[src/rtl/ah_func_pkg.sv]
// Shared types and constants for the ah_func issue scheduler and its FU.
package ah_func_pkg;
  localparam int FP_W            = 32;
  localparam int AH_FUNC_LATENCY = 64;

  typedef logic [FP_W-1:0] fp32_t;
endpackage

[src/rtl/ah_sync_fifo.sv]
// In-order synchronous FIFO with a registered head word. A write into an
// empty FIFO becomes visible on the head one cycle later (no write-through).
module ah_sync_fifo
  import ah_func_pkg::*;
#(
  parameter int WIDTH = FP_W,
  parameter int DEPTH = 128
) (
  input  logic                       clk,
  input  logic                       reset_n,
  input  logic                       wr_en_i,
  input  logic [WIDTH-1:0]           wr_data_i,
  input  logic                       rd_en_i,
  output logic [WIDTH-1:0]           rd_data_o,
  output logic                       valid_o,
  output logic [$clog2(DEPTH+1)-1:0] count_o
);
  localparam int AW = $clog2(DEPTH);
  localparam int CW = $clog2(DEPTH + 1);
  localparam logic [CW-1:0] ONE_C  = CW'(1);
  localparam logic [CW-1:0] FULL_C = CW'(DEPTH);

  logic [WIDTH-1:0] mem_q [DEPTH];
  logic [WIDTH-1:0] head_q;
  logic [AW-1:0]    wr_ptr_q, wr_ptr_d;
  logic [AW-1:0]    rd_ptr_q, rd_ptr_d;
  logic [CW-1:0]    count_q, count_d;
  logic             rd_fire, head_from_wr, head_from_mem, mem_wr;

  // Entries behind the head live in mem_q; the head is refilled from mem_q
  // when popped, or straight from the write port when nothing is queued.
  always_comb begin
    rd_fire       = rd_en_i && (count_q != '0);
    head_from_wr  = wr_en_i && ((count_q == '0) || ((count_q == ONE_C) && rd_fire));
    head_from_mem = rd_fire && (count_q > ONE_C);
    mem_wr        = wr_en_i && !head_from_wr;
    wr_ptr_d      = mem_wr ? wr_ptr_q + 1'b1 : wr_ptr_q;
    rd_ptr_d      = head_from_mem ? rd_ptr_q + 1'b1 : rd_ptr_q;
    count_d       = count_q;
    if (wr_en_i && !rd_fire) begin
      count_d = count_q + ONE_C;
    end else if (!wr_en_i && rd_fire) begin
      count_d = count_q - ONE_C;
    end
  end

  always_ff @(posedge clk) begin
    if (!reset_n) begin
      head_q   <= '0;
      wr_ptr_q <= '0;
      rd_ptr_q <= '0;
      count_q  <= '0;
    end else begin
      if (head_from_mem) begin
        head_q <= mem_q[rd_ptr_q];
      end else if (head_from_wr) begin
        head_q <= wr_data_i;
      end
      wr_ptr_q <= wr_ptr_d;
      rd_ptr_q <= rd_ptr_d;
      count_q  <= count_d;
    end
  end

  always_ff @(posedge clk) begin
    if (mem_wr) begin
      mem_q[wr_ptr_q] <= wr_data_i;
    end
  end

  always_ff @(posedge clk) begin
    if (reset_n) begin
      assert (!(wr_en_i && (count_q == FULL_C) && !rd_fire));
    end
  end

  assign rd_data_o = head_q;
  assign valid_o   = (count_q != '0);
  assign count_o   = count_q;
endmodule

[src/rtl/ah_func_sched.sv]
// Issue scheduler for the fixed-latency ah_func_instr FU: tracks in-flight
// ops with a tag pipeline and reserves result FIFO space with a credit count.
module ah_func_sched
  import ah_func_pkg::*;
#(
  parameter int LATENCY    = AH_FUNC_LATENCY,
  parameter int FIFO_DEPTH = 128
) (
  input  logic  clk,
  input  logic  reset_n,
  input  logic  in_valid,
  output logic  in_ready,
  input  fp32_t dataa,
  input  fp32_t datab,
  output logic  out_valid,
  input  logic  out_ready,
  output fp32_t result,
  output fp32_t fu_dataa,
  output fp32_t fu_datab,
  input  fp32_t fu_result
);
  localparam int OCC_W = $clog2(FIFO_DEPTH + 1);
  localparam logic [OCC_W-1:0] DEPTH_C = OCC_W'(FIFO_DEPTH);
  localparam logic [OCC_W-1:0] ONE_C   = OCC_W'(1);

  logic             reset_n_q;
  logic [LATENCY:0] tag_q, tag_d;
  logic [OCC_W-1:0] occ_q, occ_d;
  fp32_t            fu_dataa_q, fu_datab_q;
  logic             accept, pop;
  logic [OCC_W-1:0] fifo_count;

  assign accept = in_valid && in_ready;
  assign pop    = out_valid && out_ready;
  // A pop in the same cycle frees a credit, so a full scheduler can still accept.
  assign in_ready = reset_n_q && ((occ_q < DEPTH_C) || pop);

  assign tag_d[0] = accept;
  for (genvar gi = 1; gi <= LATENCY; gi++) begin : g_tag
    assign tag_d[gi] = tag_q[gi-1];
  end

  always_comb begin
    occ_d = occ_q;
    case ({accept, pop})
      2'b10:   occ_d = occ_q + ONE_C;
      2'b01:   occ_d = occ_q - ONE_C;
      default: occ_d = occ_q;
    endcase
  end

  always_ff @(posedge clk) begin
    if (!reset_n) begin
      reset_n_q  <= 1'b0;
      tag_q      <= '0;
      occ_q      <= '0;
      fu_dataa_q <= '0;
      fu_datab_q <= '0;
    end else begin
      reset_n_q <= 1'b1;
      tag_q     <= tag_d;
      occ_q     <= occ_d;
      if (accept) begin
        fu_dataa_q <= dataa;
        fu_datab_q <= datab;
      end
    end
  end

  always_ff @(posedge clk) begin
    if (reset_n_q) begin
      assert (fifo_count <= occ_q);
    end
  end

  assign fu_dataa = fu_dataa_q;
  assign fu_datab = fu_datab_q;

  ah_sync_fifo #(
    .WIDTH (FP_W),
    .DEPTH (FIFO_DEPTH)
  ) u_fifo (
    .clk       (clk),
    .reset_n   (reset_n),
    .wr_en_i   (tag_q[LATENCY]),
    .wr_data_i (fu_result),
    .rd_en_i   (out_ready),
    .rd_data_o (result),
    .valid_o   (out_valid),
    .count_o   (fifo_count)
  );
endmodule

[config.mk]
export PLATFORM = asap7
export DESIGN_NAME = ah_func_sched
export DESIGN_NICKNAME = d
export VERILOG_FILES = /design/src/rtl/ah_func_pkg.sv /design/src/rtl/ah_sync_fifo.sv /design/src/rtl/ah_func_sched.sv
export SDC_FILE = /design/constraint.sdc
export NUM_CORES = 2
export LEC_CHECK = 0
export ABC_AREA = 1
export BUFFER_PORTS_ARGS = -buffer_cell BUFx2_ASAP7_75t_R
export CAP_MARGIN = 20
export CELL_PAD_IN_SITES_DETAIL_PLACEMENT = 0
export CELL_PAD_IN_SITES_GLOBAL_PLACEMENT = 1
export CORE_ASPECT_RATIO = 0.6
export CORE_UTILIZATION = 55
export CORNER = BC
export CTS_CLUSTER_DIAMETER = 50
export DETAILED_ROUTE_END_ITERATION = 10
export PLACE_DENSITY = 0.89
export SETUP_SLACK_MARGIN = 15.0
export SYNTH_ARGS = -nofsm -noshare
export SYNTH_HDL_FRONTEND = slang
export SYNTH_SLANG_ARGS = --single-unit
[constraint.sdc]
# times in ps, capacitances in fF
create_clock -name clk -period 916 [get_ports clk]
set_input_delay 45.8 -clock clk [delete_from_list [all_inputs] [get_ports clk]]
set_output_delay 45.8 -clock clk [all_outputs]
set_load 1 [all_outputs]
Yosys cells after proc, flatten, opt, wreduce, memory -nomap -nowiden
Memories as Yosys holds them, arrays and structs flattened. A register that Yosys moved wholly into a read port is not among the register bits.
Cells that the tools add are included.
{"block": "totals", "ram_bits": 4096, "word_cells": 50, "out_inout_bits": 98, "mem_count": 1, "mem_bits_ro": 0, "reg_bits": 192, "latch_bits": 0}
{"memory": "u_fifo.mem_q", "depth": 128, "word_bits": 32, "read_ports": 1, "rd_ports_with_merged_regs": 1, "wr": 1, "line_no": "ah_sync_fifo.sv:23", "rtl": "logic [WIDTH-1:0] mem_q [DEPTH];"}
{"block": "op_classes", "bitwise": 0, "n_eq_ne": 3, "n_mul": 0, "n_lt_le_gt_ge": 2, "mux": 10, "reduce_logical": 19, "n_addsub": 6, "div": 0, "n_shift": 0}
{"op": "$mux W32", "count": 2}
{"op": "$add A8 B1 Y8 const B", "count": 2}
{"op": "$mux W8", "count": 2}
{"op": "$pmux W8 S2", "count": 1}
{"op": "$sub A8 B1 Y8 const B", "count": 2}
{"op": "$add A7 B1 Y7 const B", "count": 2}
{"op": "$mux W7", "count": 2}
{"op": "$logic_and A1 B1 Y1", "count": 9}
{"op": "$eq A8 B1 Y1 const B", "count": 1}
{"op": "$gt A8 B1 Y1 const B", "count": 1}
{"op": "$logic_not A8 Y1", "count": 1}
{"op": "$lt A8 B8 Y1 const B", "count": 1}
{"op": "$reduce_bool A8 Y1", "count": 1}
{"op": "$reduce_bool A2 Y1", "count": 3}
{"op": "$logic_not A1 Y1", "count": 3}
{"op": "$mux W1", "count": 3}
{"op": "$eq A2 B1 Y1 const B", "count": 1}
{"op": "$eq A2 B2 Y1 const B", "count": 1}
{"op": "$logic_or A1 B1 Y1", "count": 2}

Depth between registers and ports, before layout
{"block": "logic_depth", "ltp_word": 9, "ltp_mapped": 14, "mapped_depth_nobuf": 13}

By module
Synthesis repeated with hierarchy kept, for this count alone.
{"block": "unflattened", "hier_cells": 27118, "hier_area_um2": 3427.466}
{"module": "ah_sync_fifo", "seq_area_each_um2": 1212.181, "area_each_um2": 3354.537, "instances": 1, "cells_per_inst": 26607}
{"module": "ah_func_sched", "seq_area_each_um2": 40.241, "area_each_um2": 72.929, "instances": 1, "cells_per_inst": 511}

Worst setup path after synthesis
No wires, ideal clock.
{"block": "synth_timing", "path_kind": "reg-to-reg", "from": "reg u_fifo.count_q[0] (netlist: u_fifo.count_o[0])", "to": "reg occ_q[4]", "path_slack_ps": 611.6, "period_less_slack_ps": 304.4, "stages_incl_launch_ff": 13, "t_arrival_ps": 289.3, "setup_time_ps": 15.1, "cell_sequence": "DFFHQNx1 NAND2x2 NOR2x2 AOI21x1 OAI21x1 OAI21x1 INVx1 FAx1 NOR2x1 NAND2x1 NAND2x1 XOR2x2 OA21x2"}
{"block": "synth_between", "elab_chain_len": 7}
{"item": "from (decl)", "line_no": "ah_sync_fifo.sv:27", "rtl": "logic [CW-1:0] count_q, count_d;"}
{"item": "from (signal assigned)", "line_no": "ah_sync_fifo.sv:61", "rtl": "count_q <= count_d;"}
{"item": "$reduce_bool A8 Y1 *", "line_no": "ah_sync_fifo.sv:78", "rtl": "assign valid_o = (count_q != '0);"}
{"item": "$logic_and A1 B1 Y1 *", "line_no": "ah_func_sched.sv:34", "rtl": "assign pop = out_valid && out_ready;"}
{"item": "$logic_or A1 B1 Y1", "line_no": "ah_func_sched.sv:36", "rtl": "assign in_ready = reset_n_q && ((occ_q < DEPTH_C) || pop);"}
{"item": "$logic_and A1 B1 Y1", "line_no": "ah_func_sched.sv:36"}
{"item": "$logic_and A1 B1 Y1", "line_no": "ah_func_sched.sv:33", "rtl": "assign accept = in_valid && in_ready;"}
{"item": "$eq A2 B1 Y1 or $eq A2 B2 Y1 (tied branches)", "line_no": "ah_func_sched.sv:45", "rtl": "case ({accept, pop})"}
{"item": "$pmux W8 S2 or $reduce_bool A2 Y1 (tied branches)"}
{"item": "to (signal assigned)", "line_no": "ah_func_sched.sv:56", "rtl": "occ_q <= '0;"}
{"item": "to (signal assigned)", "line_no": "ah_func_sched.sv:62", "rtl": "occ_q <= occ_d;"}
{"item": "to (decl)", "line_no": "ah_func_sched.sv:28", "rtl": "logic [OCC_W-1:0] occ_q, occ_d;"}
Every way passes the cells marked *; elsewhere a longest branch is shown, timed or not.
A chain may end at the register's enable or synchronous reset.

==> flow_summary_export.csv <==
group,metric,value,unit
drt,wl_per_cell,3.39,µm
layout,drive_gt1_frac,0.0939,
job,cap_violations,0,
yosys,synth_cells,21800,
clock_tree,clock_path_buffers,4,
drt,vias,197000,
layout,insertedDiodeCount,0,
layout,area.growth.synth_to_final,1.82,%
timing,tightestPinTransition,396,ps
yosys,yosysUniqueCellTypes,35,
drt,final_antenna_net_count,0,
clock_tree,cts_setup_buffers,0,
floorplanning,core,5070,µm²
placement,dp.final_hpwl,41.3,mm
timing,hold_slack,20.0,ps
setup_path,crit_type,"reg -> reg",
clock_tree,cts-resized-gates,0,
clock_tree,cts-root-buf,"BUFx24",
floorplanning,fp.dieW,94.1,µm
global_route,grt_pass1_vias,166000,
clock_tree,cts_buffers,196,
drt,viasPerCell,9.01,
clock_tree,htreeDepth,4,
power,vdd.ir_drop.worst,4.05,mV
yosys,synth-seq-area-share,0.448,
timing,max_freq,1470,MHz
placement,io_buffers,197,
global_route,grt_pass1_wl,105,mm
layout,nets,21100,
timing,finalCritPeriodShare,0.744,
floorplanning,rows,204,
setup_path,slowest_stage,"DFFHQNx3",
setup_path,end_kind,"flop",
yosys,ys.warnings.count,1,
timing,finalSetupViolations,0,
floorplanning,die_y,57.2,µm
drt,remaining_drc_errors,0,
setup_path,worstPathArrival,789,ps
global_route,grt.total_usage,0.157,
setup_path,cp_top_family,"buffers and inverters",
yosys,synth.largest_area_cell,"DFFHQNx1",
timing,layout_min_cycle_time,681,ps
global_route,grt.overflow.total,0,
setup_path,cp.required,1024,ps
layout,layout_common_cells,"AO21x1, DFFHQNx1, NOR2x1",
timing,rsz0062_at_grt,"false",
floorplanning,initial_core_util,0.552,
timing,final_hold_viol_count,0,
power,power-per-cell-area,6700,nW/µm²
floorplanning,die_area,5380,µm²
drt,wirelength,74.1,mm
status,status,"finished with violations",
drt,first_pass_iters,6,
placement,globalplace.congestion,0.591,
clock_tree,clock_sinks,4295,
timing,setup_tns,0,ps
setup_path,path_cells,"INVx3 -> BUFx16f -> BUFx6f -> BUFx6f -> AO21x1 -> AO21x1 -> AO21x1 -> AO21x1 -> AO21x1 -> NAND3x1 -> AOI21x1 -> AOI21x1",
yosys,syn_area_per_cell,0.128,µm²
setup_path,slowest_delay,89,ps
setup_path,cp_common_cell,"AO21x1",
power,leakage,1900,nW
setup_path,crit_fanout,120,
clock_tree,clock_latency,126,ps
drt,first_iter_violations,5114,
timing,finClkSkew,21.2,ps
setup_path,critPathBufInv,4,
yosys,yosys.area.top_type_share,0.448,
clock_tree,path_clk_slew,23,ps
yosys,syn_nets,21900,
clock_tree,cts_hold_buf,747,
yosys,yosys-top-cells-area,"DFFHQNx1, AO21x1, NOR2x1",
global_route,grt_max_degree,121,
min_path,hold_path.class,"in -> reg",
yosys,ys_ff_latch,4295,
setup_path,start_kind,"flop",
status,violations,"max-slew violations",
timing,maxSlewHeadroom,-0.237,
clock_tree,cts_tree,"built",
yosys,synth.cell_area,2800,µm²
timing,maxSlewViolCount,235,
floorplanning,pin_count,198,
layout,final_common_cell,"AO21x1",
report_power, final:
part           internal, mW  total (mW)  leakage (nW)  switching, mW
sequential             7.16        7.23           540         0.0763
combinational          2.45        5.58          1240           3.13
clock                  3.72        6.27           119           2.56
total                  13.3        19.1          1900           5.76
sequential cells by signal, indices dropped and copies added (netlist names), named ones only:
register,cells
fu_dataa,32
reset_n_q,1
tag_q,65
u_fifo.mem_q,4096
u_fifo.wr_ptr_q,7
u_fifo.rd_data_o,32
occ_q,8
fu_datab,32
u_fifo.count_o,8
u_fifo.rd_ptr_q,7
path summary, 6_finish.rpt:
kind | to | cells after the start | startpoint | slack [ps]
worst max-delay path | u_fifo.rd_data_o[23]$_SDFFE_PN0P_ | 12 | flop | 235
worst min-delay path | u_fifo.mem_q[100][1]$_DFFE_PP_ | 5 | fu_result[1] | 20
worst max register to register | u_fifo.rd_data_o[23]$_SDFFE_PN0P_ | 12 | flop | 235
worst min register to register | tag_q[9]$_SDFF_PN0_ | 1 | tag_q[8]$_SDFF_PN0_ | 24
cell usage after synthesis:
library cell	count
AO21x1	9300
DFFHQNx1	4295
NOR2x1	4273
BUFx2	1751
NAND2x1	425
AOI21x1	394
BUFx6f	308
BUFx3	224
INVx1	150
OA21x2	148
AND2x2	115
AO32x1	114
OAI21x1	101
AND3x1	69
NAND3x1	52
BUFx4f	20
AND4x1	16
XOR2x2	11
AND3x4	6
XNOR2x2	4
AO22x1	3
BUFx4	3
BUFx5	3
NOR2x2	3
NAND2x2	2
NOR3x1	2
OR2x2	2
OR3x1	2
AND5x1	1
AO221x1	1
AOI211x1	1
FAx1	1
INVx2	1
OA211x2	1
OR5x1	1
kinds of logic after synthesis:
| group | synth area share |
|---|---|
| compound gates | 0.322 |
| xor+xnor | 0.000860 |
| flops | 0.448 |
| buf+inv | 0.0721 |
| fa+ha+maj | 0.0000730 |
| simple gates | 0.157 |
layout make-up:
class | instances | area (µm²)
sequential | 4295 | 1250
multi-input combinational | 15000 | 1340
inverter | 151 | 6.84
clock inverter | 39 | 4.72
tap | 717 | 20.9
timing repair buffer | 1285 | 106
fill | 24700 | 2220
clock buffer | 320 | 113
metrics by stage:
step / setup WS, ps / area [µm²] / total power [mW] / utilization / instances
floorplan: 612 / 2800 / 12.2 / - / 21800
global placement: 354 / 2670 / 12.8 / 0.527 / 20700
detailed placement: 367 / 2670 / 12.8 / 0.527 / 20700
CTS: 368 / 2840 / 18.9 / 0.561 / 21800
global route: 285 / 2850 / 19.4 / 0.562 / 21900
finish: 235 / 2850 / 19.1 / 0.562 / 21900
worst register-to-register path: cells and delay by family (launching register included):
kind,cells,stage delay (ps)
buffers and inverters,4,279
AO/OA/AOI/OAI,7,277
flip-flops,1,89
AND/OR/NAND/NOR,1,24
metal layers:
layer,share of wire,wire length [µm],up-vias,GRT usage
M1,-,-,71900,-
M2,0.37,27300,108000,0.396
M3,0.43,32200,15900,0.289
M4,0.18,13100,1141,0.0672
M5,0.020,1470,42,0.0200
M6,0.00066,49,0,0.000601
M7,0,0,-,0
No activity file was read; power rests on OpenSTA's default activity.
